### src/rtl/mem_port_arbiter.sv
// Tape-memory port arbiter: one access per cycle, writes favoured over reads
// with a starvation bound, round-robin per class, 2-cycle read return steering.
module mem_port_arbiter #(
    parameter int NCORES       = 4,
    parameter int STARVE_LIMIT = 4,
    parameter int ADDR_W       = 16,
    parameter int DATA_W       = 16
) (
    input  logic                     clk,
    input  logic                     rst,
    input  logic [NCORES-1:0]        rd_req,
    input  logic [NCORES*ADDR_W-1:0] rd_addr,
    output logic [NCORES-1:0]        rd_gnt,
    output logic [NCORES-1:0]        rd_valid,
    output logic [DATA_W-1:0]        rd_data,
    input  logic [NCORES-1:0]        wr_req,
    input  logic [NCORES*ADDR_W-1:0] wr_addr,
    input  logic [NCORES*DATA_W-1:0] wr_data,
    output logic [NCORES-1:0]        wr_gnt,
    output logic                     mem_en,
    output logic                     mem_we,
    output logic [ADDR_W-1:0]        mem_addr,
    output logic [DATA_W-1:0]        mem_wdata,
    input  logic [DATA_W-1:0]        mem_rdata
);

    localparam int PTR_W = $clog2(NCORES);
    localparam int CNT_W = $clog2(STARVE_LIMIT + 1);

    logic [PTR_W-1:0] rd_ptr, wr_ptr;
    logic [PTR_W-1:0] rd_win, wr_win;
    logic [CNT_W-1:0] starve_cnt;
    logic             any_rd, any_wr;
    logic             pick_rd, pick_wr;
    logic             s1_vld;
    logic [PTR_W-1:0] s1_idx;

    // First requester at or above ptr, wrapping modulo NCORES.
    function automatic logic [PTR_W-1:0] rr_pick(input logic [NCORES-1:0] req,
                                                 input logic [PTR_W-1:0]  ptr);
        logic [PTR_W-1:0] win;
        logic             found;
        int               idx;
        win   = ptr;
        found = 1'b0;
        for (int i = 0; i < NCORES; i++) begin
            idx = (int'(ptr) + i) % NCORES;
            if (!found && req[idx]) begin
                found = 1'b1;
                win   = PTR_W'(idx);
            end
        end
        return win;
    endfunction

    function automatic logic [PTR_W-1:0] ptr_next(input logic [PTR_W-1:0] k);
        return (int'(k) == NCORES - 1) ? '0 : k + PTR_W'(1);
    endfunction

    always_comb begin
        any_rd  = |rd_req;
        any_wr  = |wr_req;
        rd_win  = rr_pick(rd_req, rd_ptr);
        wr_win  = rr_pick(wr_req, wr_ptr);
        pick_wr = any_wr && ((starve_cnt < CNT_W'(STARVE_LIMIT)) || !any_rd);
        pick_rd = any_rd && !pick_wr;
    end

    // Outputs are gated by rst so nothing reaches the memory while in reset.
    always_comb begin
        rd_gnt    = '0;
        wr_gnt    = '0;
        mem_addr  = '0;
        mem_wdata = '0;
        if (!rst && pick_wr) begin
            wr_gnt[wr_win] = 1'b1;
            mem_addr       = wr_addr[int'(wr_win)*ADDR_W +: ADDR_W];
            mem_wdata      = wr_data[int'(wr_win)*DATA_W +: DATA_W];
        end else if (!rst && pick_rd) begin
            rd_gnt[rd_win] = 1'b1;
            mem_addr       = rd_addr[int'(rd_win)*ADDR_W +: ADDR_W];
        end
        mem_we  = |wr_gnt;
        mem_en  = (|wr_gnt) | (|rd_gnt);
        rd_data = mem_rdata;
    end

    always_ff @(posedge clk or posedge rst) begin
        if (rst) begin
            rd_ptr     <= '0;
            wr_ptr     <= '0;
            starve_cnt <= '0;
            s1_vld     <= 1'b0;
            s1_idx     <= '0;
            rd_valid   <= '0;
        end else begin
            if (pick_rd) rd_ptr <= ptr_next(rd_win);
            if (pick_wr) wr_ptr <= ptr_next(wr_win);

            if (pick_wr && any_rd) begin
                if (starve_cnt != CNT_W'(STARVE_LIMIT)) starve_cnt <= starve_cnt + CNT_W'(1);
            end else if (pick_rd || !any_rd) begin
                starve_cnt <= '0;
            end

            // rd_valid acts as the second return stage, decoded to one-hot.
            s1_vld   <= pick_rd;
            s1_idx   <= rd_win;
            rd_valid <= s1_vld ? (NCORES'(1) << s1_idx) : '0;
        end
    end

endmodule

### config.mk
export PLATFORM = ihp-sg13g2
export DESIGN_NAME = mem_port_arbiter
export DESIGN_NICKNAME = d
export VERILOG_FILES = /design/src/rtl/mem_port_arbiter.sv
export SDC_FILE = /design/constraint.sdc
export NUM_CORES = 1
export LEC_CHECK = 0
export BUFFER_PORTS_ARGS = -buffer_cell sg13g2_buf_2
export CAP_MARGIN = 20
export CORE_UTILIZATION = 39
export CTS_BUF_LIST = sg13g2_buf_4 sg13g2_buf_8 sg13g2_buf_16
export CTS_CLUSTER_SIZE = 6
export DETAILED_ROUTE_END_ITERATION = 12
export HOLD_SLACK_MARGIN = 0.15
export PLACE_DENSITY = 0.84
export SLEW_MARGIN = 0
export SYNTH_ARGS = -nofsm -noshare
export SYNTH_HDL_FRONTEND = slang
export SYNTH_SLANG_ARGS = --single-unit
export TNS_END_PERCENT = 50
### constraint.sdc
create_clock -name clk -period 1.7 [get_ports clk]
set_clock_uncertainty 0.1 [all_clocks]
set_input_delay 0.17 -clock clk [delete_from_list [all_inputs] [get_ports clk]]
set_output_delay 0.17 -clock clk [all_outputs]
set_load 0.02 [all_outputs]
# Word level (Yosys, flattened, before mapping)
# Index checks and enable logic that the tools add are counted.
[classes]
n_addsub = 9
eq_ne = 4
order_cmp = 13
mul = 0
div_mod_pow = 0
n_mux = 50
n_bitwise = 7
reduce_logical = 36
n_shift = 4
[op_table]
columns = ["operator", "n"]
rows = [
  ["64-bit by 7-bit variable part select with 16-bit output", 3],
  ["16-bit 2-to-1 mux", 3],
  ["3-bit by 4-bit less-than comparator with 1-bit output (second input constant)", 6],
  ["1-bit 2-to-1 mux", 22],
  ["1-bit binary-select mux with 2-bit select", 8],
  ["2-bit 2-to-1 mux", 8],
  ["4-bit 2-to-1 mux", 4],
  ["4-bit OR reduction", 4],
  ["1-bit logical AND", 13],
  ["2-bit by 3-bit less-than comparator with 1-bit output (second input constant)", 4],
  ["2-bit OR reduction", 6],
  ["1-bit logical NOT", 9],
  ["3-bit 2-to-1 mux", 3],
  ["2-bit by 1-bit adder with 2-bit output (second input constant)", 4],
  ["2-bit adder (second input constant)", 4],
  ["1-bit AND (first input constant)", 6],
  ["1-bit demux with 2-bit select", 2],
  ["2-bit by 1-bit equality test with 1-bit output (second input constant)", 2],
  ["2-bit by 1-bit greater-or-equal comparator with 1-bit output (second input constant)", 2],
  ["1-bit by 2-bit << shifter with 4-bit output (first input constant)", 1],
  ["3-bit by 1-bit adder with 3-bit output (second input constant)", 1],
  ["3-bit less-than comparator (second input constant)", 1],
  ["3-bit != test (second input constant)", 1],
  ["1-bit logical OR", 2],
  ["other kinds (4)", 4],
]
[totals]
ram_bits = 0
n_memories = 0
in_bits = 218
regBits = 14
mem_bits_ro = 0
output_inout_bits = 62
word_cells = 129
latch_bits = 0

# Logic depth before layout (Yosys ltp)
# Gate-level depths: netlist (run 1).
[logic_depth]
ltp_word = 22
ltp_mapped = 10
depth_no_buf = 6

# Worst setup path before layout (run 1)
# OpenSTA, ideal clock, no wires.
[synth_timing]
path_type = "register to output"
start = "reg rd_ptr[1]"
end = "out mem_addr[0]"
path_slack_ps = 193
path_stages_with_launch = 9
path_buffers = 2
t_required_ps = 1430
arrival_ps = 1237
path_cell_list = "dfrbpq_1 -> or3_1 -> nand4_1 -> nand2_1 -> buf_2 -> buf_1 -> mux2_1 -> a22oi_1 -> o21ai_1"
[synth_between]
elab_chain_cells = 15
[synth_rtl]
columns = ["element", "line", "rtl"]
rows = [
  ["start, declared", "30", "logic [PTR_W-1:0] rd_ptr, wr_ptr;"],
  ["start signal, assigned", "97", "if (pick_rd) rd_ptr <= ptr_next(rd_win);"],
  ["2-bit by 1-bit adder with 2-bit output or 1-bit binary-select mux with 2-bit select (tied branches)", "47, 48", ""],
  ["1-bit binary-select mux with 2-bit select or 1-bit 2-to-1 mux (tied branches)", "48", "if (!found && req[idx]) begin"],
  ["1-bit 2-to-1 mux (not written as such)", "48", ""],
  ["1-bit 2-to-1 mux (not written as such) or 1-bit logical NOT (tied branches)", "48", ""],
  ["1-bit logical AND", "48", ""],
  ["1-bit 2-to-1 mux", "48", ""],
  ["1-bit logical NOT", "48", ""],
  ["1-bit logical AND", "48", ""],
  ["1-bit 2-to-1 mux", "48", ""],
  ["1-bit logical NOT", "48", ""],
  ["1-bit logical AND", "48", ""],
  ["2-bit 2-to-1 mux *", "48", ""],
  ["64-bit by 7-bit variable part select with 16-bit output *", "81", "mem_addr = rd_addr[int'(rd_win)*ADDR_W +: ADDR_W];"],
  ["16-bit 2-to-1 mux *", "79", "end else if (!rst && pick_rd) begin"],
  ["16-bit 2-to-1 mux *", "75", "if (!rst && pick_wr) begin"],
  ["end, declared", "22", "output logic [ADDR_W-1:0] mem_addr,"],
]
# Mark *: on every way between the ends. The rest lies on a longest branch, timed or not. The select of a mux whose other input is x is not followed.

# Worst setup path after layout (run 1)
[layout_timing]
start = "reg wr_ptr[1]"
end = "out mem_addr[8]"
[layout_between]
elab_chain_cells = 14
[layout_rtl]
columns = ["element", "line", "rtl"]
rows = [
  ["start, declared", "30", ""],
  ["start signal, assigned", "98", "if (pick_wr) wr_ptr <= ptr_next(wr_win);"],
  ["2-bit by 1-bit adder with 2-bit output or 1-bit binary-select mux with 2-bit select (tied branches)", "47, 48", ""],
  ["1-bit binary-select mux with 2-bit select or 1-bit 2-to-1 mux (tied branches)", "48", ""],
  ["1-bit 2-to-1 mux (not written as such)", "48", ""],
  ["1-bit 2-to-1 mux (not written as such) or 1-bit logical NOT (tied branches)", "48", ""],
  ["1-bit logical AND", "48", ""],
  ["1-bit 2-to-1 mux", "48", ""],
  ["1-bit logical NOT", "48", ""],
  ["1-bit logical AND", "48", ""],
  ["1-bit 2-to-1 mux", "48", ""],
  ["1-bit logical NOT", "48", ""],
  ["1-bit logical AND", "48", ""],
  ["2-bit 2-to-1 mux *", "48", ""],
  ["64-bit by 7-bit variable part select with 16-bit output *", "77", "mem_addr = wr_addr[int'(wr_win)*ADDR_W +: ADDR_W];"],
  ["16-bit 2-to-1 mux *", "75", ""],
]
# Marks and branches as above.

==> results.json, run 1 <==
{
  "outcome": "completed",
  "port_buffers": 247,
  "worst_slack_ns": 0.0102,
  "synth_area_leader_cell": "a22oi_1",
  "arrival_ns": 1.42,
  "path_clk_slew_ns": 0.04,
  "nFillCells": 547,
  "dieHeight_um": 138,
  "layout_commonest_cell": "buf_2",
  "regArea_um2": 693,
  "cts_tree": "done",
  "synth_seq_cells": 14,
  "drv_fanout": 0,
  "cts_htree_levels": 1,
  "cp-start-kind": "register",
  "drive_gt1_frac": 0.490,
  "ys_types": 30,
  "antennaDiodeCount": 0,
  "crit_fanout": 7,
  "p_int_w": 0.00198,
  "timing.fmax_mhz": 592,
  "dpl_worst_slack_ns": -0.0233,
  "rsz0062_at_grt": "yes",
  "grt_max_degree": 9,
  "viasPerCell": 5.97,
  "totalWireLength_um": 18600,
  "drtPass1Iterations": 5,
  "place.gp.congestion": 0.645,
  "clkPwrFrac": 0.037,
  "final_cell_mix": "buf_2, a22oi_1, o21ai_1, buf_1, mux2_1",
  "grt_pass1_vias": 3634,
  "clock-root-buffer": "buf_4",
  "ys.flop_type": "dfrbpq_1",
  "die_x_um": 138,
  "hpwl_um": 16100,
  "hold_path.class": "register to register",
  "synth_area_mm2": 0.00414,
  "switching_share": 0.404,
  "slew_headroom": 0.929,
  "overflow": 0,
  "p_leak_nw": 251,
  "ys_seq_area_frac": 0.166,
  "setup_viol": 0,
  "fp.dieArea_mm2": 0.0190,
  "cts_buffers": 3,
  "vias": 3729,
  "drt-wirelength-per-cell_um": 29.7,
  "clock_sink_count": 14,
  "required_ns": 1.43,
  "boundaryPins": 280,
  "fin_crit_sh": 0.994,
  "drc": 0,
  "ant_nets": 0,
  "core.rowCount": 26,
  "synth_cells": 342,
  "syn_area_per_cell_um2": 12.1,
  "pwr-share-comb": 0.752,
  "layout_min_cycle_time_ns": 1.69,
  "antenna_found_initial": 0,
  "tightest_slew_ns": 0.179,
  "area_growth_pct": 67.1,
  "num-nets-final": 845,
  "grt_usage": 0.123,
  "taps": 0,
  "power.switching_w": 0.00134,
  "clkLatencyLatePin_ns": 0.17,
  "syn_nets": 560,
  "core_area_mm2": 0.0101,
  "first_iter_violations": 251,
  "end_kind": "primary output",
  "yosys-top-cells-area": "a22oi_1, dfrbpq_1, mux2_1",
  "grt_pass1_wl_um": 26500,
  "ys.warnings.count": 1,
  "hold_viol": 0,
  "drv_slew": 0,
  "cap_violations": 0,
  "p_seq_frac": 0.210,
  "start_util": 0.410,
  "power_density_mw_per_mm2": 480,
  "worst_ir_drop_vdd_mv": 8.58,
  "p_total_w": 0.00332,
  "cts_buffer_depth": 2,
  "synth_top_area_share": 0.184,
  "multiInputGateArea_mm2": 0.00299,
  "crit_type": "register to primary output"
}
[worst max-delay path: stages (launching register included)]
cell,delay (ns)
dfrbpq_2,0.22
buf_8,0.09
nor2b_1,0.07
o21ai_1,0.09
nand3_1,0.15
buf_2,0.13
buf_4,0.09
a22oi_1,0.09
and3_1,0.14
o21ai_1,0.06
buf_2,0.11
[metal layers]
| metal | global-route usage | wire length [um] | share of wire | vias up |
|---|---|---|---|---|
| Metal2 | 0.318 | 9580 | 0.52 | 1661 |
| Metal4 | 0.00706 | 1100 | 0.059 | 7 |
| Metal5 | 0 | 34 | 0.0018 | - |
| Metal1 | - | - | - | 1843 |
| Metal3 | 0.185 | 7860 | 0.42 | 218 |
[final cells by class]
class                           count  area share
Timing Repair Buffer              329       0.455
Multi-Input combinational cell    271       0.432
Sequential cell                    14       0.100
Clock buffer                        3     0.00630
Inverter                            8     0.00630
[power groups by stage]
stage / logic, W / registers, W / clock network, W
after CTS: 0.00228 / 0.000695 / 0.000126
after global routing: 0.00268 / 0.000708 / 0.000138
after global placement: 0.00215 / 0.000684 / 0
after floorplan: 0.00142 / 0.000676 / 0
final: 0.00250 / 0.000698 / 0.000124
after detailed placement: 0.00220 / 0.000691 / 0
[worst paths after layout]
check                                           start                       to  slack, ns  depth (start not counted)
worst min-delay path              s1_idx[0]$_DFF_PP0_    rd_valid[0]$_DFF_PP0_       0.18                          1
worst max-delay path            wr_ptr[1]$_DFFE_PP0P_              mem_addr[8]       0.01                         10
min in group asynchronous                         rst    rd_ptr[0]$_DFFE_PP0P_       0.22                          2
worst min register to register    s1_idx[0]$_DFF_PP0_    rd_valid[0]$_DFF_PP0_       0.18                          1
max in group asynchronous                         rst  starve_cnt[2]$_DFF_PP0_       0.85                          4
worst max register to register  rd_ptr[0]$_DFFE_PP0P_    rd_ptr[1]$_DFFE_PP0P_       0.46                          8
[cell usage after synthesis (2+ instances only)]
library cell and n:
a22oi_1 70, o21ai_1 44, mux2_1 33, buf_1 30, nand2_1 24, a21oi_1 19, and3_1 19, nor2b_1 16
buf_2 15, dfrbpq_1 14, nor2_1 9, inv_1 8, and2_1 7, nand2b_1 6, or2_1 4, a21o_1 3
buf_8 3, nand3_1 3, a221oi_1 2, nand3b_1 2, nor3_1 2
[flip-flops by register name, summed over array words and instances, names as in the netlist]
register	flops
s1_idx	2
wr_ptr	2
rd_valid	4
starve_cnt	3
rd_ptr	2
s1_vld	1
[per-stage QoR]
stage | cells | hold WS, ns | area [um^2] | setup TNS (ns) | util
global placement | 596 | 0.157 | 6500 | 0 | 0.644
floorplan | 342 | 0.147 | 4140 | 0 | -
CTS | 608 | 0.180 | 6660 | -0.0539 | 0.659
finish | 625 | 0.178 | 6910 | 0 | 0.685
detailed placement | 596 | 0.168 | 6500 | -0.0233 | 0.644
global route | 625 | 0.199 | 6910 | -2.02 | 0.685
[what timing repair did]
| action | in CTS | in global routing |
|---|---|---|
| hold buffers | 0 | 0 |
| pin swaps | 5 | 44 |
| gates resized for setup | 14 | 28 |
| setup endpoints to repair | 32 | 36 |
| setup buffers | 9 | 17 |
| endpoints found under the hold margin | 0 | 0 |
| gates cloned | 0 | 0 |
[cells by family after synthesis]
group | Yosys count | synth area share
AOI/OAI and AO/OA | 139 | 0.342
and+or+nand+nor | 97 | 0.224
buffers and inverters | 57 | 0.117
muxes | 33 | 0.145
DFF | 14 | 0.166
xor gates and xnor gates | 2 | 0.00702
Note: power is estimated with default switching activity, not from simulation.
==> run 2: changes to the inputs <==
Settings changed: CELL_PAD_IN_SITES_DETAIL_PLACEMENT set to 1, CELL_PAD_IN_SITES_GLOBAL_PLACEMENT set to 1, CORE_UTILIZATION 39 to 25, CTS_CLUSTER_DIAMETER set to 30, PLACE_DENSITY 0.84 to not set, PLACE_DENSITY_LB_ADDON set to 0.1, RECOVER_POWER set to 25.
==> run 2 against run 1 <==
Against the previous run: sequential share of layout area down 0.063 points; via count down 5.2%; hold slack better by 0.0010 ns; design area up 0.63%; first-iteration DRC count down 30%; clock power up 6%; final cell count unchanged; critical path depth unchanged; die area up 41%.
==> results.json, run 2 (synthesis gave the netlist of run 1 again) <==
{
  "cts_tree": "done",
  "end_kind": "primary output",
  "nFillCells": 1267,
  "r2r_slack_ns": 0.61,
  "cts_buffer_depth": 2,
  "largest_reg_flops": 4,
  "num-nets-final": 845,
  "multiInputGateArea_mm2": 0.00300,
  "grt_pass1_vias": 3834,
  "cts_hold_buf": 0,
  "core.rowCount": 33,
  "crit_family": "buffers and inverters",
  "tightest_slew_ns": 0.196,
  "power_density_mw_per_mm2": 490,
  "required_ns": 1.43,
  "worst_slack_ns": 0.00535,
  "dp.cells": 600,
  "path_clk_slew_ns": 0.05,
  "fp.dieArea_mm2": 0.0268,
  "worst_path_largest_cell_delay_ns": 0.22,
  "layout_min_cycle_time_ns": 1.69,
  "totalWireLength_um": 20000,
  "reg2reg_from": "rd_ptr[0]$_DFFE_PP0P_",
  "timing.fmax_mhz": 590,
  "hold_path.class": "register to register",
  "vias": 3536,
  "layout.cells.non_filler": 625,
  "area_growth_pct": 68.1,
  "hpwl_um": 17300,
  "path_buf_inv": 4,
  "crit_type": "register to primary output",
  "viasPerCell": 5.66,
  "cp-start-kind": "register",
  "cp_cell_sequence": "buf_1 -> nor2b_2 -> o21ai_1 -> nand3_1 -> buf_8 -> buf_4 -> a22oi_1 -> and3_1 -> o21ai_1 -> buf_2",
  "clkLatencyLatePin_ns": 0.18,
  "rr_endpoint": "rd_ptr[1]$_DFFE_PP0P_",
  "grt_pass1_wl_um": 27800,
  "antennaDiodeCount": 0,
  "clock-root-buffer": "buf_4",
  "p_leak_nw": 547,
  "p_total_w": 0.00341,
  "arrival_ns": 1.42,
  "taps": 0,
  "dieHeight_um": 164,
  "cap_violations": 0,
  "outcome": "completed",
  "grt_usage": 0.0944,
  "final_cell_mix": "buf_2, a22oi_1, o21ai_1, buf_1, mux2_1",
  "layout_commonest_cell": "buf_2",
  "clock_sink_count": 14,
  "ant_nets": 0,
  "critPathSlowestCell": "dfrbpq_2",
  "rsz0062_at_grt": "yes",
  "core_area_mm2": 0.0160,
  "overflow": 0,
  "antenna_found_initial": 0,
  "first_iter_violations": 175,
  "drc": 0,
  "drt-wirelength-per-cell_um": 31.9,
  "cpMostUsedCell": "o21ai_1",
  "top_register": "rd_valid",
  "crit_fanout": 8,
  "drive_gt1_frac": 0.488,
  "dpl_worst_slack_ns": -0.0179,
  "rr_worst_depth": 6,
  "boundaryPins": 280,
  "slew_headroom": 0.922,
  "worstHoldStart": "s1_idx[0]$_DFF_PP0_",
  "hold_path_end": "rd_valid[0]$_DFF_PP0_",
  "hold_viol": 0,
  "cts_buffers": 3,
  "cts_htree_levels": 1,
  "worst_ir_drop_vdd_mv": 6.43,
  "drv_fanout": 0,
  "port_buffers": 247,
  "place.gp.congestion": 0.623,
  "regArea_um2": 693,
  "fin_crit_sh": 0.997,
  "grt_max_degree": 9,
  "drv_slew": 0,
  "die_x_um": 164,
  "holdPathStages": 1,
  "drtPass1Iterations": 4,
  "top_regs": "rd_valid: 4 flops, starve_cnt: 3 flops",
  "setup_viol": 0,
  "start_util": 0.259
}
run 2: worst max path at each step:
stage | start | endpoint | slack (ns) | cells after the start
2_1_floorplan | rd_ptr[1]$_DFFE_PP0P_ | mem_addr[0] | 0.19 | 8
3_3_place_gp | wr_ptr[1]$_DFFE_PP0P_ | mem_addr[4] | -0.006 | 10
3_5_place_dp | wr_ptr[1]$_DFFE_PP0P_ | mem_addr[5] | -0.02 | 10
4_1_cts | wr_ptr[0]$_DFFE_PP0P_ | mem_addr[6] | -0.01 | 9
5_1_grt | rd_ptr[1]$_DFFE_PP0P_ | mem_addr[1] | -0.09 | 9
6_report | wr_ptr[1]$_DFFE_PP0P_ | mem_addr[4] | 0.005 | 10
run 2: cell type report:
class / instances / share of cell area
sequential: 14 / 0.0996
multi-input combinational: 271 / 0.431
clock buffer: 3 / 0.00626
timing repair buffer: 329 / 0.457
inverter: 8 / 0.00626
run 2: stage by stage:
stage / util / setup TNS, ns / cell area, um^2 / hold slack, ns
after floorplan: - / 0 / 4140 / 0.147
after global placement: 0.406 / -0.00592 / 6490 / 0.158
after detailed placement: 0.406 / -0.0588 / 6490 / 0.169
after CTS: 0.418 / -0.0517 / 6680 / 0.177
after global routing: 0.435 / -1.91 / 6960 / 0.198
final: 0.435 / 0 / 6960 / 0.179
run 2: layer usage:
layer	wire, um	track usage	share of wire	up-vias
Metal1	-	-	-	1834
Metal2	10500	0.230	0.53	1635
Metal3	8990	0.155	0.45	67
Metal4	453	0.000514	0.023	0
Metal5	0	0	0	-
run 2: timing repair:
action	CTS	global route
endpoints found under the setup margin	34	37
pin swaps	8	35
endpoints found under the hold margin	0	0
setup buffers	7	15
resized for setup	27	32
run 2: power by group:
part / internal [W] / switching [W] / total [W]
registers: 0.000623 / 0.0000715 / 0.000694
logic: 0.00134 / 0.00124 / 0.00258
clock network: 0.0000652 / 0.0000667 / 0.000132
total: 0.00203 / 0.00138 / 0.00341
==> run 3: changes to the inputs <==
Settings changed: CORE_UTILIZATION 25 to 27.
Clock period 1.7 ns to 2.2 ns, I/O delays scaled along.
==> run 3 against run 2 <==
Against the previous run: design area shrank 8.3%; critical endpoint unchanged; setup slack better by 0.19 ns; clock-buffer cell count did not move; sequential cell count stayed put; hold slack worse by 0.0040 ns; critical path type unchanged; non-clock buffer count decreased by 33; global-route usage increased by 0.38 points; clock power fell by 26%.
==> results.json, run 3 (synthesis gave the netlist of run 1 again) <==
{
  "outcome": "completed",
  "top_register": "rd_valid",
  "reg2reg_from": "rd_ptr[1]$_DFFE_PP0P_",
  "crit_type": "register to primary output",
  "totalWireLength_um": 19500,
  "drive_gt1_frac": 0.448,
  "slew_headroom": 0.868,
  "hold_path.class": "register to register",
  "start_util": 0.277,
  "antenna_found_initial": 0,
  "fin_hold_ws_ns": 0.175,
  "arrival_ns": 1.69,
  "dieHeight_um": 159,
  "drc": 0,
  "num-nets-final": 812,
  "drtPass1Iterations": 4,
  "place.gp.congestion": 0.629,
  "fin_crit_sh": 0.913,
  "rsz0062_at_grt": "no",
  "clock-root-buffer": "buf_4",
  "layout_min_cycle_time_ns": 2.01,
  "post_cts.repair.setup_buffers": 0,
  "fin_util": 0.428,
  "r2r_slack_ns": 0.87,
  "grt_pass1_wl_um": 28100,
  "drv_slew": 0,
  "fp.dieArea_mm2": 0.0252,
  "largest_reg_flops": 4,
  "first_iter_violations": 155,
  "timing.fmax_mhz": 498,
  "core_area_mm2": 0.0149,
  "grt_max_degree": 9,
  "path_clk_slew_ns": 0.05,
  "ant_nets": 0,
  "p_total_w": 0.00228,
  "crit_path_start": "wr_ptr[0]$_DFFE_PP0P_",
  "cts_buffers": 3,
  "end_kind": "primary output",
  "worstHoldStart": "s1_idx[0]$_DFF_PP0_",
  "cts_resized": 0,
  "grt_usage": 0.0981,
  "power_density_mw_per_mm2": 358,
  "area_growth_pct": 54.2,
  "cts_tree": "done",
  "cts_htree_levels": 1,
  "top_regs": "rd_valid: 4 flops, starve_cnt: 3 flops",
  "port_buffers": 247,
  "overflow": 0,
  "rr_endpoint": "rd_ptr[1]$_DFFE_PP0P_",
  "antennaDiodeCount": 0,
  "p_leak_nw": 511,
  "worst_ir_drop_vdd_mv": 7.03,
  "drt-wirelength-per-cell_um": 32.9,
  "layout_commonest_cell": "buf_2",
  "boundaryPins": 280,
  "clkLatencyLatePin_ns": 0.17,
  "viasPerCell": 5.82,
  "cp-start-kind": "register",
  "final_cell_mix": "buf_2, a22oi_1, o21ai_1, buf_1, mux2_1",
  "crit_path_end": "mem_addr[4]",
  "required_ns": 1.88,
  "nFillCells": 1196,
  "hpwl_um": 17300,
  "vias": 3445,
  "cts_hold_buf": 0,
  "grt_pass1_vias": 3788,
  "cap_violations": 0,
  "drv_fanout": 0,
  "core.rowCount": 32,
  "die_x_um": 159,
  "rr_worst_depth": 6,
  "crit_fanout": 8,
  "clock_sink_count": 14,
  "taps": 0,
  "tns_ns": 0,
  "tightest_slew_ns": 0.331,
  "cts_buffer_depth": 2,
  "hold_viol": 0,
  "setup_viol": 0
}
run 3: cell count changes in the layout (fill, tap and decap cells not counted), moves of 2 or more:
cell	delta
buf_8	-13
buf_4	-12
buf_1	-6
dfrbpq_1	+4
dfrbpq_2	-4
buf_2	-2
run 3: metrics by stage:
step / setup slack (ns) / instances / instance area (um^2)
final: 0.191 / 592 / 6380
after global routing: 0.0303 / 592 / 6380
after detailed placement: 0.317 / 589 / 6340
after floorplan: 0.643 / 342 / 4140
after global placement: 0.361 / 589 / 6340
after CTS: 0.186 / 592 / 6380
run 3: area by class of cell:
class                           instances  area (um^2)  area share
Sequential cell                        14          686       0.107
Clock buffer                            3         43.5     0.00682
Timing Repair Buffer                  296         2640       0.413
Multi-Input combinational cell        271         2970       0.465
Inverter                                8         43.5     0.00682
run 3: worst min-delay path by stage:
stage,end,cells past startpoint
after floorplan,starve_cnt[0]$_DFF_PP0_,1
after global placement,starve_cnt[0]$_DFF_PP0_,1
after detailed placement,rd_valid[0]$_DFF_PP0_,1
after CTS,rd_valid[0]$_DFF_PP0_,1
after global routing,starve_cnt[0]$_DFF_PP0_,1
final,rd_valid[0]$_DFF_PP0_,1
run 3: power breakdown:
group	internal, W	switching, W
clock	0.0000502	0.0000465
sequential	0.000475	0.0000530
combinational	0.000772	0.000885
run 3: metal layers:
layer   vias to the layer above  global-route usage  routed length, um
Metal1                     1765                   -                  -
Metal2                     1646               0.245              10500
Metal3                       34               0.158               8800
Metal4                        0                   0                185
Metal5                        -                   0                  0
run 3: critical path, cell delays in order (launching register included):
cell and delay [ns]:
dfrbpq_1 0.24, nor2b_1 0.22, o21ai_1 0.11, a21oi_2 0.18, buf_1 0.14, buf_1 0.20, o21ai_1 0.09, and3_1 0.09
o21ai_1 0.10, buf_2 0.14
